This run uses the IHP SG13G2 PDK with a modified .lib file. The gates' delay, capacitance and power values were changed, so the results differ from those of the original IHP SG13G2. The other PDK files (.lef, .gds, wire RC) are unchanged.

<file path="src/rtl/bcd_serial_add_ctrl.sv">
// bcd_serial_add_ctrl: digit-serial packed-BCD adder. One 4-bit binary add stage
// plus a +6 decimal correction is reused for every digit.
// Latency: done pulses 2*DIGITS+1 clock edges after the edge that accepts start.
// Backpressure: none. start is only sampled in IDLE; a start seen while busy is dropped.
//
// Ports:
//   clk, rst        clock (rising edge) and asynchronous active-high reset
//   start           request; captures A, B, Cin (and sub) when idle
//   A, B            packed BCD operands, digit 0 in [3:0]
//   Cin             decimal carry-in to digit 0
//   sub             (only with BCD_SUB_EN) 1 = ten's-complement subtract A - B
//   busy            high while an operation is in flight
//   done            one-cycle pulse, Sum/Cout/err valid
//   Sum, Cout, err  result, decimal carry out, sticky invalid-digit flag
//
// Optional feature: define BCD_SUB_EN to add the sub port and subtraction.
module bcd_serial_add_ctrl #(
  parameter int DIGITS = 4
) (
  input  logic                clk,
  input  logic                rst,
  input  logic                start,
  input  logic [4*DIGITS-1:0] A,
  input  logic [4*DIGITS-1:0] B,
  input  logic                Cin,
`ifdef BCD_SUB_EN
  input  logic                sub,
`endif
  output logic                busy,
  output logic                done,
  output logic [4*DIGITS-1:0] Sum,
  output logic                Cout,
  output logic                err
);

  localparam int IW = (DIGITS > 1) ? $clog2(DIGITS) : 1;

  typedef enum logic [1:0] {
    S_IDLE = 2'd0,
    S_ADD  = 2'd1,
    S_CORR = 2'd2,
    S_FIN  = 2'd3
  } state_t;

  state_t              state_q, state_d;
  logic [4*DIGITS-1:0] a_q, a_d;
  logic [4*DIGITS-1:0] b_q, b_d;
  logic [4*DIGITS-1:0] sum_q, sum_d;
  logic [IW-1:0]       idx_q, idx_d;
  logic                carry_q, carry_d;
  logic [4:0]          t_q, t_d;
  logic                done_q, done_d;
  logic                cout_q, cout_d;
  logic                err_q, err_d;
`ifdef BCD_SUB_EN
  logic                sub_q, sub_d;
`endif

  // Digit currently being processed; bit offset is idx*4.
  logic [IW+1:0] bit_off;
  logic [3:0]    a_dig, b_dig, b_eff, cor_dig;

  assign bit_off = {idx_q, 2'b00};
  assign a_dig   = a_q[bit_off +: 4];
  assign b_dig   = b_q[bit_off +: 4];

  // Subtraction feeds the nines' complement of B; err still looks at raw B.
`ifdef BCD_SUB_EN
  assign b_eff = sub_q ? (4'd9 - b_dig) : b_dig;
`else
  assign b_eff = b_dig;
`endif

  always_ff @(posedge clk or posedge rst) begin
    if (rst) begin
      state_q <= S_IDLE;
      a_q     <= '0;
      b_q     <= '0;
      sum_q   <= '0;
      idx_q   <= '0;
      carry_q <= 1'b0;
      t_q     <= '0;
      done_q  <= 1'b0;
      cout_q  <= 1'b0;
      err_q   <= 1'b0;
`ifdef BCD_SUB_EN
      sub_q   <= 1'b0;
`endif
    end else begin
      state_q <= state_d;
      a_q     <= a_d;
      b_q     <= b_d;
      sum_q   <= sum_d;
      idx_q   <= idx_d;
      carry_q <= carry_d;
      t_q     <= t_d;
      done_q  <= done_d;
      cout_q  <= cout_d;
      err_q   <= err_d;
`ifdef BCD_SUB_EN
      sub_q   <= sub_d;
`endif
    end
  end

  always_comb begin
    state_d = state_q;
    a_d     = a_q;
    b_d     = b_q;
    sum_d   = sum_q;
    idx_d   = idx_q;
    carry_d = carry_q;
    t_d     = t_q;
    done_d  = 1'b0;
    cout_d  = cout_q;
    err_d   = err_q;
    cor_dig = t_q[3:0];
`ifdef BCD_SUB_EN
    sub_d   = sub_q;
`endif

    case (state_q)
      S_IDLE: begin
        if (start) begin
          a_d     = A;
          b_d     = B;
          carry_d = Cin;
`ifdef BCD_SUB_EN
          sub_d   = sub;
          // Ten's complement = nines' complement + 1 via the initial carry.
          if (sub) carry_d = 1'b1;
`endif
          sum_d   = '0;
          err_d   = 1'b0;
          idx_d   = '0;
          state_d = S_ADD;
        end
      end

      S_ADD: begin
        t_d = {1'b0, a_dig} + {1'b0, b_eff} + {4'b0000, carry_q};
        if ((a_dig > 4'd9) || (b_dig > 4'd9)) err_d = 1'b1;
        state_d = S_CORR;
      end

      S_CORR: begin
        if (t_q > 5'd9) begin
          cor_dig = t_q[3:0] + 4'd6;  // wraps mod 16 by width
          carry_d = 1'b1;
        end else begin
          cor_dig = t_q[3:0];
          carry_d = 1'b0;
        end
        sum_d[bit_off +: 4] = cor_dig;
        if (idx_q == IW'(DIGITS - 1)) begin
          state_d = S_FIN;
        end else begin
          idx_d   = idx_q + 1'b1;
          state_d = S_ADD;
        end
      end

      S_FIN: begin
        // Registered so done/Cout appear together on the following cycle.
        done_d  = 1'b1;
        cout_d  = carry_q;
        state_d = S_IDLE;
      end

      default: state_d = S_IDLE;
    endcase
  end

  assign busy = (state_q != S_IDLE);
  assign done = done_q;
  assign Sum  = sum_q;
  assign Cout = cout_q;
  assign err  = err_q;

endmodule

</file>
<file path="config.mk">
export PLATFORM = ihp-sg13g2
export DESIGN_NAME = bcd_serial_add_ctrl
export DESIGN_NICKNAME = d
export VERILOG_FILES = /design/src/rtl/bcd_serial_add_ctrl.sv
export SDC_FILE = /design/constraint.sdc
export NUM_CORES = 1
export LEC_CHECK = 0
export BUFFER_PORTS_ARGS = -buffer_cell sg13g2_buf_2
export CAP_MARGIN = 25
export CELL_PAD_IN_SITES_DETAIL_PLACEMENT = 1
export CELL_PAD_IN_SITES_GLOBAL_PLACEMENT = 2
export CORE_ASPECT_RATIO = 2
export CORE_MARGIN = 30
export CORE_UTILIZATION = 42
export CTS_CLUSTER_SIZE = 7
export DETAILED_ROUTE_END_ITERATION = 16
export LIB_FILES = /design/modified/sg13g2_stdcell_typ_1p20V_25C.lib
export PLACE_DENSITY_LB_ADDON = 0.1
export SLEW_MARGIN = 20
export SYNTH_ARGS = -nofsm -noshare
export SYNTH_HDL_FRONTEND = slang
export SYNTH_SLANG_ARGS = --single-unit
export TNS_END_PERCENT = 30
</file>
<file path="constraint.sdc">
create_clock -name clk -period 2.4 [get_ports clk]
set_input_delay 0.48 -clock clk [delete_from_list [all_inputs] [get_ports clk]]
set_output_delay 0.48 -clock clk [all_outputs]
set_load 0.05 [all_outputs]
</file>
<file path="ihp-sg13g2_excerpts/config.mk">
# From ihp-sg13g2/config.mk (excerpt)
# A value set with ?= is a default, which the design's own settings replace.
export DONT_USE_CELLS += \
sg13g2_lgcp_1 \
sg13g2_sighold \
sg13g2_slgcp_1 \
sg13g2_dfrbp_2
export IO_PLACER_V ?= Metal2
export IO_PLACER_H ?= Metal3
export MIN_ROUTING_LAYER    ?= Metal2
export MAX_ROUTING_LAYER    ?= Metal5
</file>
<file path="ihp-sg13g2_excerpts/tech.lef">
# From ihp-sg13g2/lef/sg13g2_tech.lef (excerpt)
LAYER Metal1
  TYPE ROUTING ;
  DIRECTION HORIZONTAL ;
  PITCH 0.42 ;
  WIDTH 0.16 ;
END Metal1
LAYER Metal2
  TYPE ROUTING ;
  DIRECTION VERTICAL ;
  PITCH 0.48 ;
  WIDTH 0.20 ;
END Metal2
LAYER Metal3
  TYPE ROUTING ;
  DIRECTION HORIZONTAL ;
  PITCH 0.42 ;
  WIDTH 0.20 ;
END Metal3
LAYER Metal4
  TYPE ROUTING ;
  DIRECTION VERTICAL ;
  PITCH 0.48 ;
  WIDTH 0.20 ;
END Metal4
LAYER Metal5
  TYPE ROUTING ;
  DIRECTION HORIZONTAL ;
  PITCH 0.42 ;
  WIDTH 0.20 ;
END Metal5
# From ihp-sg13g2/lef/sg13g2_stdcell.lef (excerpt)
SITE CoreSite
  CLASS CORE ;
  SIZE 0.48 BY 3.78 ;
END CoreSite
</file>
<file path="ihp-sg13g2_excerpts/setRC.tcl">
# From ihp-sg13g2/setRC.tcl (excerpt)
# Resistance in kohm and capacitance in pF, per um of wire. Final timing uses extracted values instead.
set_layer_rc -layer Metal2 -resistance 2.53519E-03 -capacitance 1.69121E-04
set_layer_rc -layer Metal3 -resistance 1.54329E-03 -capacitance 1.82832E-04
set_layer_rc -layer Metal4 -resistance 6.31424E-04 -capacitance 1.66454E-04
set_layer_rc -layer Metal5 -resistance 6.84051E-04 -capacitance 8.57431E-05
set_wire_rc -signal -resistance 2.07259E-03 -capacitance 1.73072E-04
set_wire_rc -clock -resistance 2.48603E-03 -capacitance 1.44812E-04
</file>
<file path="ihp-sg13g2_excerpts/modified/cells.lib">
/* modified .lib: these are not the original PDK's values */
/* Excerpt of the modified library that the flow read. Cells: for some kinds of gate, the type with
   the most instances after synthesis. It also covers part of the worst setup path after synthesis.
   Some of that path's arcs have their delay table, with only the index points near the path's slews
   and loads. Where several tables fit an arc's edges, the slowest sets its delay; tables that set
   no delay on this path are left out. Further tables are examples, with their first few index
   points only. Other cells, attributes and tables are omitted. */
/* /design/modified/sg13g2_stdcell_typ_1p20V_25C.lib (modified) */
library (sg13g2_stdcell_typ_1p20V_25C) {
  delay_model : table_lookup;
  capacitive_load_unit (1,pf);
  leakage_power_unit : "1pW";
  time_unit : "1ns";
  voltage_unit : "1V";
  nom_voltage : 1.2;
  power_lut_template (POWER_7x7ds1) {
    variable_1 : input_transition_time;
    variable_2 : total_output_net_capacitance;
  }
  lu_table_template (TIMING_DELAY_7x7ds1) {
    variable_1 : input_net_transition;
    variable_2 : total_output_net_capacitance;
  }
  power_lut_template (passive_POWER_7x1ds1) {
    variable_1 : input_transition_time;
  }
  cell (sg13g2_a21oi_1) {
    area : 9.072;
    cell_leakage_power : 76.6996;
    pin (Y) {
      direction : "output";
      function : "!((A1*A2)+B1)";
      timing () {
        related_pin : "A1";
        timing_sense : negative_unate;
        timing_type : combinational;
        cell_rise (TIMING_DELAY_7x7ds1) {
          index_1 ("0.0186, 0.0966");
          index_2 ("0.001, 0.0234");
          values ( \
            "0.0464411, 0.176916", \
            "0.0719213, 0.20905" \
          );
        }
      }
    }
    pin (A1) {
      direction : "input";
      capacitance : 0.00424963;
    }
    pin (A2) {
      direction : "input";
      capacitance : 0.00429978;
    }
    pin (B1) {
      direction : "input";
      capacitance : 0.00405839;
    }
  }
  cell (sg13g2_and2_1) {
    area : 9.072;
    cell_leakage_power : 105.96;
    pin (X) {
      direction : "output";
      function : "(A*B)";
      timing () {
        related_pin : "A";
        timing_sense : positive_unate;
        timing_type : combinational;
        cell_rise (TIMING_DELAY_7x7ds1) {
          index_1 ("0.0186, 0.0966");
          index_2 ("0.001, 0.0234");
          values ( \
            "0.0411044, 0.0837508", \
            "0.0610621, 0.104312" \
          );
        }
      }
    }
    pin (A) {
      direction : "input";
      capacitance : 0.00274596;
    }
    pin (B) {
      direction : "input";
      capacitance : 0.00273901;
    }
  }
  cell (sg13g2_buf_1) {
    area : 7.2576;
    cell_leakage_power : 83.8409;
    pin (X) {
      direction : "output";
      function : "A";
      timing () {
        related_pin : "A";
        timing_sense : positive_unate;
        timing_type : combinational;
        cell_rise (TIMING_DELAY_7x7ds1) {
          index_1 ("0.0186, 0.0966, 0.174, 0.3294");
          index_2 ("0.0234, 0.039, 0.0648");
          values ( \
            "0.103784, 0.143002, 0.207737", \
            "0.134305, 0.173588, 0.238221", \
            "0.153701, 0.192909, 0.257651", \
            "0.182434, 0.221567, 0.286017" \
          );
        }
      }
    }
    pin (A) {
      direction : "input";
      capacitance : 0.00285187;
    }
  }
  cell (sg13g2_dfrbpq_1) {
    area : 48.9888;
    cell_leakage_power : 418.623;
    pin (Q) {
      direction : "output";
      function : "IQ";
      timing () {
        related_pin : "CLK";
        timing_sense : non_unate;
        timing_type : rising_edge;
        cell_rise (TIMING_DELAY_7x7ds1) {
          index_1 ("0.0186, 0.0966, 0.174");
          index_2 ("0.001, 0.0234");
          values ( \
            "0.143807, 0.203832", \
            "0.178372, 0.238926", \
            "0.201988, 0.26243" \
          );
        }
      }
    }
    pin (CLK) {
      direction : "input";
      capacitance : 0.00318513;
      internal_power () {
        rise_power (passive_POWER_7x1ds1) {
          index_1 ("0.0186, 0.0966, 0.174");
          values ( \
            "0.0127038, 0.0122596, 0.0122899" \
          );
        }
      }
    }
    pin (D) {
      direction : "input";
      capacitance : 0.00163256;
    }
    pin (RESET_B) {
      direction : "input";
      capacitance : 0.00584966;
    }
    ff (IQ,IQN) {
      clear : "RESET_B'";
      clocked_on : "CLK";
      next_state : "D";
    }
  }
  cell (sg13g2_inv_1) {
    area : 5.4432;
    cell_leakage_power : 63.6332;
    pin (Y) {
      direction : "output";
      function : "!(A)";
      timing () {
        related_pin : "A";
        timing_sense : negative_unate;
        timing_type : combinational;
        cell_rise (TIMING_DELAY_7x7ds1) {
          index_1 ("0.0186, 0.0966");
          index_2 ("0.001, 0.0234, 0.039");
          values ( \
            "0.0162461, 0.0670686, 0.101228", \
            "0.0314684, 0.100629, 0.13615" \
          );
        }
      }
    }
    pin (A) {
      direction : "input";
      capacitance : 0.00295347;
    }
  }
  cell (sg13g2_mux2_1) {
    area : 18.144;
    cell_leakage_power : 224.168;
    pin (X) {
      direction : "output";
      function : "(!S*A0)+(S*A1)";
      timing () {
        related_pin : "A0";
        timing_sense : positive_unate;
        timing_type : combinational;
        cell_rise (TIMING_DELAY_7x7ds1) {
          index_1 ("0.0186, 0.0966, 0.174");
          index_2 ("0.001, 0.0234, 0.039");
          values ( \
            "0.0637652, 0.120764, 0.156591", \
            "0.0924288, 0.149696, 0.185601", \
            "0.111934, 0.169922, 0.205943" \
          );
        }
      }
      internal_power () {
        related_pin : "S";
        rise_power (POWER_7x7ds1) {
          index_1 ("0.0186, 0.0966");
          index_2 ("0.001, 0.0234");
          values ( \
            "0.0107106, 0.0111597", \
            "0.0106028, 0.0110291" \
          );
        }
      }
    }
    pin (A0) {
      direction : "input";
      capacitance : 0.00344788;
    }
    pin (A1) {
      direction : "input";
      capacitance : 0.00357692;
    }
    pin (S) {
      direction : "input";
      capacitance : 0.00626238;
    }
  }
  cell (sg13g2_nand2_1) {
    area : 7.2576;
    cell_leakage_power : 44.6851;
    pin (Y) {
      direction : "output";
      function : "!(A*B)";
      internal_power () {
        related_pin : "B";
        rise_power (POWER_7x7ds1) {
          index_1 ("0.0186, 0.0966");
          index_2 ("0.001, 0.0234, 0.039");
          values ( \
            "0.00210997, 0.00226955, 0.00224286", \
            "0.00194495, 0.00212231, 0.00212793" \
          );
        }
      }
    }
    pin (A) {
      direction : "input";
      capacitance : 0.00360741;
    }
    pin (B) {
      direction : "input";
      capacitance : 0.00372265;
    }
  }
  cell (sg13g2_nand2b_1) {
    area : 9.072;
    pin (Y) {
      direction : "output";
      function : "!(!A_N*B)";
      timing () {
        related_pin : "A_N";
        timing_sense : positive_unate;
        timing_type : combinational;
        cell_rise (TIMING_DELAY_7x7ds1) {
          index_1 ("0.0186, 0.0966");
          index_2 ("0.001, 0.0234");
          values ( \
            "0.0531317, 0.119914", \
            "0.0871499, 0.154515" \
          );
        }
      }
      timing () {
        related_pin : "B";
        timing_sense : negative_unate;
        timing_type : combinational;
        cell_rise (TIMING_DELAY_7x7ds1) {
          index_1 ("0.0186, 0.0966");
          index_2 ("0.001, 0.0234, 0.039");
          values ( \
            "0.0266798, 0.0922969, 0.136589", \
            "0.053386, 0.136505, 0.181898" \
          );
        }
      }
    }
    pin (A_N) {
      direction : "input";
      capacitance : 0.00280272;
    }
    pin (B) {
      direction : "input";
      capacitance : 0.00378171;
    }
  }
  cell (sg13g2_nand3_1) {
    area : 9.072;
    pin (Y) {
      direction : "output";
      function : "!(A*B*C)";
      timing () {
        related_pin : "B";
        timing_sense : negative_unate;
        timing_type : combinational;
        cell_fall (TIMING_DELAY_7x7ds1) {
          index_1 ("0.0966, 0.174");
          index_2 ("0.001, 0.0234");
          values ( \
            "0.0808869, 0.227526", \
            "0.0983656, 0.259703" \
          );
        }
      }
    }
    pin (A) {
      direction : "input";
      capacitance : 0.00359971;
    }
    pin (B) {
      direction : "input";
      capacitance : 0.00376186;
    }
    pin (C) {
      direction : "input";
      capacitance : 0.00372396;
    }
  }
  cell (sg13g2_nor2_1) {
    area : 7.2576;
    cell_leakage_power : 43.9495;
    pin (Y) {
      direction : "output";
      function : "!(A+B)";
      timing () {
        related_pin : "A";
        timing_sense : negative_unate;
        timing_type : combinational;
        cell_rise (TIMING_DELAY_7x7ds1) {
          index_1 ("0.0186, 0.0966");
          index_2 ("0.001, 0.0234");
          values ( \
            "0.0327194, 0.134875", \
            "0.0511763, 0.159151" \
          );
        }
      }
    }
    pin (A) {
      direction : "input";
      capacitance : 0.00349678;
    }
    pin (B) {
      direction : "input";
      capacitance : 0.00335692;
    }
  }
  cell (sg13g2_o21ai_1) {
    area : 9.072;
    cell_leakage_power : 127.906;
    pin (Y) {
      direction : "output";
      function : "!((A1+A2)*B1)";
      timing () {
        related_pin : "B1";
        timing_sense : negative_unate;
        timing_type : combinational;
        when : "(!A1 * A2)";
        cell_rise (TIMING_DELAY_7x7ds1) {
          index_1 ("0.0186, 0.0966, 0.174");
          index_2 ("0.001, 0.0234");
          values ( \
            "0.0183479, 0.0727041", \
            "0.0349944, 0.103079", \
            "0.0437586, 0.128415" \
          );
        }
      }
    }
    pin (A1) {
      direction : "input";
      capacitance : 0.00380985;
    }
    pin (A2) {
      direction : "input";
      capacitance : 0.00377488;
    }
    pin (B1) {
      direction : "input";
      capacitance : 0.00362688;
    }
  }
  cell (sg13g2_or2_1) {
    area : 9.072;
    cell_leakage_power : 90.767;
    pin (X) {
      direction : "output";
      function : "(A+B)";
      timing () {
        related_pin : "A";
        timing_sense : positive_unate;
        timing_type : combinational;
        cell_rise (TIMING_DELAY_7x7ds1) {
          index_1 ("0.0186, 0.0966");
          index_2 ("0.001, 0.0234, 0.039");
          values ( \
            "0.0501664, 0.108883, 0.147539", \
            "0.0832421, 0.142425, 0.181127" \
          );
        }
      }
    }
    pin (A) {
      direction : "input";
      capacitance : 0.00271563;
    }
    pin (B) {
      direction : "input";
      capacitance : 0.00252683;
    }
  }
  cell (sg13g2_xnor2_1) {
    area : 14.5152;
    cell_leakage_power : 142.18;
    pin (Y) {
      direction : "output";
      function : "!(A^B)";
      timing () {
        related_pin : "A";
        timing_sense : non_unate;
        timing_type : combinational;
        cell_rise (TIMING_DELAY_7x7ds1) {
          index_1 ("0.0186, 0.0966");
          index_2 ("0.001, 0.0234");
          values ( \
            "0.0407971, 0.139811", \
            "0.0614534, 0.163937" \
          );
        }
      }
    }
    pin (A) {
      direction : "input";
      capacitance : 0.00803916;
    }
    pin (B) {
      direction : "input";
      capacitance : 0.00727628;
    }
  }
}
</file>
(results with the modified .lib)
# Yosys cells after proc, flatten, opt, wreduce, memory -nomap -nowiden
# Index checks and enable logic that the tools add are counted.
[totals] register_bits=61 word_cells=56 out_inout_bits=20
[classes] n_mux=18 eq_ne=7 shift=4 magnitude_cmp=3 addsub=5 reduce_logical=9
[op_table] cell="16-bit one-hot mux with 2 select lines" n=1
[op_table] cell="16-bit by 5-bit variable part select with 4-bit output" n=2
[op_table] cell="16-bit bitwise mux" n=1
[op_table] cell="16-bit two-way mux" n=1
[op_table] cell="4-bit by 6-bit variable shift with 16-bit output (first input constant)" n=1
[op_table] cell="4-bit by 6-bit variable part select with 16-bit output" n=1
[op_table] cell="4-bit > comparator (second input constant)" n=2
[op_table] cell="2-bit two-way mux" n=4
[op_table] cell="4-bit two-way mux" n=2
[op_table] cell="2-bit one-hot mux with 4 select lines" n=1
[op_table] cell="2-bit equality test (second input constant)" n=3
[op_table] cell="2-bit inequality test (second input constant)" n=3
[op_table] cell="4-bit negator with 6-bit output" n=1
[op_table] cell="3-bit AND reduction" n=2
[op_table] cell="2-bit nonzero test" n=3
[op_table] cell="4-bit by 4-bit adder with 5-bit output" n=1
[op_table] cell="5-bit by 1-bit adder with 5-bit output" n=1
[op_table] cell="5-bit by 4-bit > comparator with 1-bit output (second input constant)" n=1
[op_table] cell="1-bit two-way mux" n=5
[op_table] cell="4-bit by 3-bit adder with 4-bit output (second input constant)" n=1
[op_table] cell="1-bit one-hot mux with 2 select lines" n=2
[op_table] cell="2-bit one-hot mux with 2 select lines" n=1
[op_table] cell="2-bit AND reduction" n=2
[op_table] cell="2-bit by 1-bit adder with 2-bit output (second input constant)" n=1
[op_table] cell="3 further kinds" n=3

# Depth between registers and ports, before layout
[logic_depth] depth_word=6 mapped_depth=8 mapped_depth_nobuf=6

# Worst setup path after synthesis
# Ideal clock, no wire load.
[synth_path] path_kind="input-to-reg" startpoint="in start" endpoint="reg sum_q[12], in the netlist Sum[12]" path_stages=6 arrival_ns=1.071 path_buffers=2 setup_ns=0.114 required_time_ns=2.286 path_slack_ns=1.215 cell_sequence="nand2b_1 nand2b_1 buf_1 buf_1 nand3_1 o21ai_1"
[synth_via] elab_chain_len=2
[synth_lines] item="from (decl)" line="22" source="input logic start,"
[synth_lines] item="2-bit inequality test (no line)"
[synth_lines] item="2-bit AND reduction (no line)"
[synth_lines] item="to (signal assigned)" line="93" source="sum_q <= sum_d;"
[synth_lines] item="to (decl)" line="48" source="logic [4*DIGITS-1:0] sum_q, sum_d;"
# No other way between the ends.
# A chain may end at the register's enable or synchronous reset.

# Worst setup path in the final report
[layout_path] startpoint="reg idx_q[0]" endpoint="reg t_q[4]"
[layout_via] elab_chain_len=3 word_cells_on_any_way=4 classes_between="2 x add/sub; 2 x shift"
[layout_lines] item="from (decl)" line="49" source="logic [IW-1:0] idx_q, idx_d;"
[layout_lines] item="from (signal assigned)" line="94" source="idx_q <= idx_d;"
[layout_lines] item="16-bit by 5-bit variable part select with 4-bit output (on tied branches)" line="64, 65"
[layout_lines] item="4-bit by 4-bit adder with 5-bit output *" line="141" source="t_d = {1'b0, a_dig} + {1'b0, b_eff} + {4'b0000, carry_q};"
[layout_lines] item="5-bit by 1-bit adder with 5-bit output *" line="141"
[layout_lines] item="to (signal assigned)" line="96" source="t_q <= t_d;"
[layout_lines] item="to (decl)" line="51" source="logic [4:0] t_q, t_d;"
# Mark *: on every way between the ends. The rest lies on a longest branch, timed or not.

# Use of the excerpt's cells after synthesis
[synth_cells_by_type] cell_type="dfrbpq_1" n=61 area_um2=2988.3
[synth_cells_by_type] cell_type="nand2_1" n=38 area_um2=275.8
[synth_cells_by_type] cell_type="mux2_1" n=33 area_um2=598.8
[synth_cells_by_type] cell_type="o21ai_1" n=27 area_um2=244.9
[synth_cells_by_type] cell_type="nor2_1" n=9 area_um2=65.3
[synth_cells_by_type] cell_type="inv_1" n=9 area_um2=49.0
[synth_cells_by_type] cell_type="a21oi_1" n=8 area_um2=72.6
[synth_cells_by_type] cell_type="xnor2_1" n=7 area_um2=101.6
[synth_cells_by_type] cell_type="nand3_1" n=7 area_um2=63.5
[synth_cells_by_type] cell_type="buf_1" n=6 area_um2=43.5
[synth_cells_by_type] cell_type="or2_1" n=5 area_um2=45.4
[synth_cells_by_type] cell_type="nand2b_1" n=3 area_um2=27.2
[synth_cells_by_type] cell_type="and2_1" n=2 area_um2=18.1
[synth_cells_by_type] cell_type="other types (12)" n=33 area_um2=645.8
[synth_cells_by_type] cell_type="all cells" n=248 area_um2=5239.9

# Slew, load and delay along the worst setup path after synthesis
# Ideal clock, no wire load.
[synth_path_start] path_kind="input-to-reg" input_arrival_ns=0.4800
[synth_path_arcs] cell_type="nand2b_1" arc="B to Y" edge_in_out="fall to rise" in_slew_ns=0.0000 load_pF=0.0150 arc_delay_ns=0.0588
[synth_path_arcs] cell_type="nand2b_1" arc="A_N to Y" edge_in_out="rise to rise" in_slew_ns=0.0744 load_pF=0.0029 arc_delay_ns=0.0831
[synth_path_arcs] cell_type="buf_1" arc="A to X" edge_in_out="rise to rise" in_slew_ns=0.0314 load_pF=0.0300 arc_delay_ns=0.1254
[synth_path_arcs] cell_type="buf_1" arc="A to X" edge_in_out="rise to rise" in_slew_ns=0.1172 load_pF=0.0390 arc_delay_ns=0.1786
[synth_path_arcs] cell_type="nand3_1" arc="B to Y" edge_in_out="rise to fall" in_slew_ns=0.1500 load_pF=0.0035 arc_delay_ns=0.1106
[synth_path_arcs] cell_type="o21ai_1" arc="B1 to Y" edge_in_out="fall to rise" in_slew_ns=0.0866 load_pF=0.0016 arc_delay_ns=0.0347
[synth_path_end] arrival_ns=1.0712 required_time_ns=2.2860 path_slack_ns=1.2148

(results with the modified .lib)
==> impl_metrics.json <==
{
  "status": "complete, but fails checks",
  "violations": "fanout limit",
  "route.vias.total": 1950,
  "synth_ff_type": "dfrbpq_1",
  "dpl.hpwl_mm": 8.13,
  "setup_tns_ns": 0,
  "cp.required_ns": 2.57,
  "synth_top_area_share_pct": 57.0,
  "cts_tree": "built",
  "synth_seq_cells": 61,
  "port_buffers": 55,
  "syn_to_final_growth_pct": 24.4,
  "cts-buffers-inserted": 17,
  "avgSynthCellArea_um2": 21.1,
  "slew_headroom_pct": 84.2,
  "period_minus_slack_ns": 1.52,
  "synth_common_cells": "dfrbpq_1 (61), nand2_1 (38), mux2_1 (33)",
  "std_cell_rows": 41,
  "ioPinCount": 56,
  "cp_slowest_stage_delay_ns": 0.33,
  "start_util_pct": 43.0,
  "endpoint_kind": "flip-flop",
  "ctsResizeCount": 0,
  "grt_antenna_before_repair": 0,
  "min_period_over_period_pct": 63.4,
  "synthCells": 248,
  "whs_ns": 0.262,
  "syn-num-nets": 284,
  "gp_congestion": 0.503,
  "via_per_inst": 5.80,
  "cp_data_arrival_time_ns": 1.69,
  "die_h_um": 218,
  "mappedNetlistArea_um2": 5240,
  "dr.pass1.iters": 4,
  "p_per_area_nw_per_um2": 836,
  "synthTopCellsByArea": "dfrbpq_1 (57%), mux2_1 (11%), mux4_1 (5.8%)",
  "grt_max_degree": 17,
  "cts_sinks": 61,
  "nWellTaps": 0,
  "worstSkewPairLatency_ns": 0.29,
  "htree_levels": 4,
  "drive_above_1_share_pct": 23.5,
  "startpoint_type": "flip-flop",
  "grt-ovfl-total": 0,
  "wl_mm": 9.99,
  "die_width_um": 139,
  "drv_fanout": 1,
  "critPathBufInv": 1,
  "slew_violations": 0,
  "nets": 371,
  "synth_cell_types": 25,
  "clk_pin_slew_ns": 0.03,
  "p_leak_nw": 240,
  "grt_pass1_wl_mm": 15.3,
  "cp_top_family": "buffers and inverters",
  "yosysMostFrequentCell": "dfrbpq_1",
  "cp_cell_sequence": "buf_1 > mux4_1 > nand2_2 > and2_1 > o21ai_1 > nand4_1 > a22oi_1",
  "cp.depth": 7,
  "drt-wirelength-per-cell_um": 29.7,
  "cts_setup_buffers": 0,
  "drv_cap": 0,
  "drc": 0,
  "grt_pass1_vias": 2177,
  "cts_buffer_depth": 2,
  "fmax_ghz": 0.657,
  "drtIter0Drc": 56,
  "rr_worst_depth": 7,
  "ys_seq_area_share_pct": 57.0,
  "core_um2": 12200,
  "ys_warn_count": 1,
  "path_class": "reg -> reg",
  "clockRootBuffer": "buf_8",
  "hold_class": "reg -> reg",
  "path_max_fanout": 7,
  "whs_path_depth": 2,
  "die_area_um2": 30300,
  "final_core_util_pct": 53.5,
  "cp_slowest_cell": "buf_1",
  "max_slew.worst_pin.slew_ns": 0.396,
  "synth_top_area_cell": "dfrbpq_1",
  "hold_violations": 0,
  "reg2reg_slack_ns": 0.88,
  "peakVddDrop_mv": 10.6,
  "cts_hold_buf": 0,
  "setup_viol": 0,
  "ant_nets": 0,
  "antenna_cells": 0,
  "grt_util_all_layers_pct": 4.77,
  "rsz0062_at_grt": "false",
  "clock_skew_ns": 0.00748
}
-- path summary, 6_finish.rpt --
| kind | from | endpoint |
|---|---|---|
| worst max-delay path | idx_q[0] | t_q[4] |
| worst min-delay path | Sum[12] | Sum[12] |
| worst max register to register | idx_q[0] | t_q[4] |
| worst min register to register | Sum[12] | Sum[12] |
| max in group asynchronous | rst | a_q[6] |
| min in group asynchronous | rst | Sum[15] |
-- layer usage --
layer / vias to the layer above / GRT usage, % / wire (µm)
Metal1: 1094 / - / -
Metal2: 854 / 12.9 / 5900
Metal3: 2 / 6.89 / 4080
Metal4: 0 / 0 / 3
Metal5: - / 0 / 0
-- power breakdown --
part           internal, mW  switching, mW  total (mW)
Combinational         0.748          0.943        1.69
Clock                 0.838          0.424        1.26
Sequential             2.30          0.206        2.50
Total                  3.88           1.57        5.45
-- layout by cell type (no fill, tap or decap) --
| cell | synthesis | final |
|---|---|---|
| or2_1 | 5 | 5 |
| buf_1 | 6 | 25 |
| buf_2 | 4 | 59 |
| xor2_1 | 1 | 1 |
| mux2_1 | 33 | 33 |
| a21oi_1 | 8 | 8 |
| nor3_1 | 4 | 4 |
| nand2_1 | 38 | 38 |
| nand3_1 | 7 | 7 |
| a22oi_1 | 3 | 3 |
| nor4_2 | 1 | 1 |
| nor2b_1 | 4 | 4 |
| inv_1 | 9 | 9 |
| buf_16 | 2 | 16 |
| and2_1 | 2 | 2 |
| nand2_2 | 2 | 2 |
| nand4_1 | 1 | 1 |
| o21ai_1 | 27 | 27 |
| mux4_1 | 8 | 8 |
| nor2_1 | 9 | 9 |
| dfrbpq_1 | 61 | 61 |
| nand2b_1 | 3 | 3 |
| a21o_1 | 2 | 2 |
| buf_8 | 0 | 1 |
| xnor2_1 | 7 | 7 |
-- cell families after synthesis --
group	after synthesis	share of synthesized area [%]
XOR/XNOR	8	2.22
flip-flops	61	57.0
multiplexers	41	17.2
AO/OA/AOI/OAI	40	7.17
buffers and inverters	22	4.47
AND/OR/NAND/NOR	76	11.9
-- stage by stage --
stage          setup WS [ns]  std cells  total power [mW]  cell area (µm²)
2_1_floorplan          0.775        248              3.90             5240
3_3_place_gp           0.806        316              4.20             5740
5_1_grt                0.762        336              5.72             6520
4_1_cts                0.862        336              5.50             6520
3_5_place_dp           0.768        316              4.23             5740
6_report               0.878        336              5.45             6520
-- flip-flops by register name, summed over array words and instances (netlist names) --
name     flops
Sum         16
a_q         16
b_q         16
t_q          5
idx_q        2
state_q      2
Cout         1
carry_q      1
done         1
err          1
-- layout make-up --
cell class | count | area (µm²)
Multi-Input combinational cell | 165 | 2020
Timing Repair Buffer | 81 | 689
Sequential cell | 61 | 2990
Inverter | 9 | 49.0
Fill cell | 775 | 5680
Clock buffer | 20 | 777
-- tightest hold or removal path, delay by kind of cell (launching register included) --
kind | cells | cell delay [ns]
flip-flops | 1 | 0.16
AO/OA/AOI/OAI | 1 | 0.03
AND/OR/NAND/NOR | 1 | 0.04
Note: power is estimated with default switching activity, not from simulation.
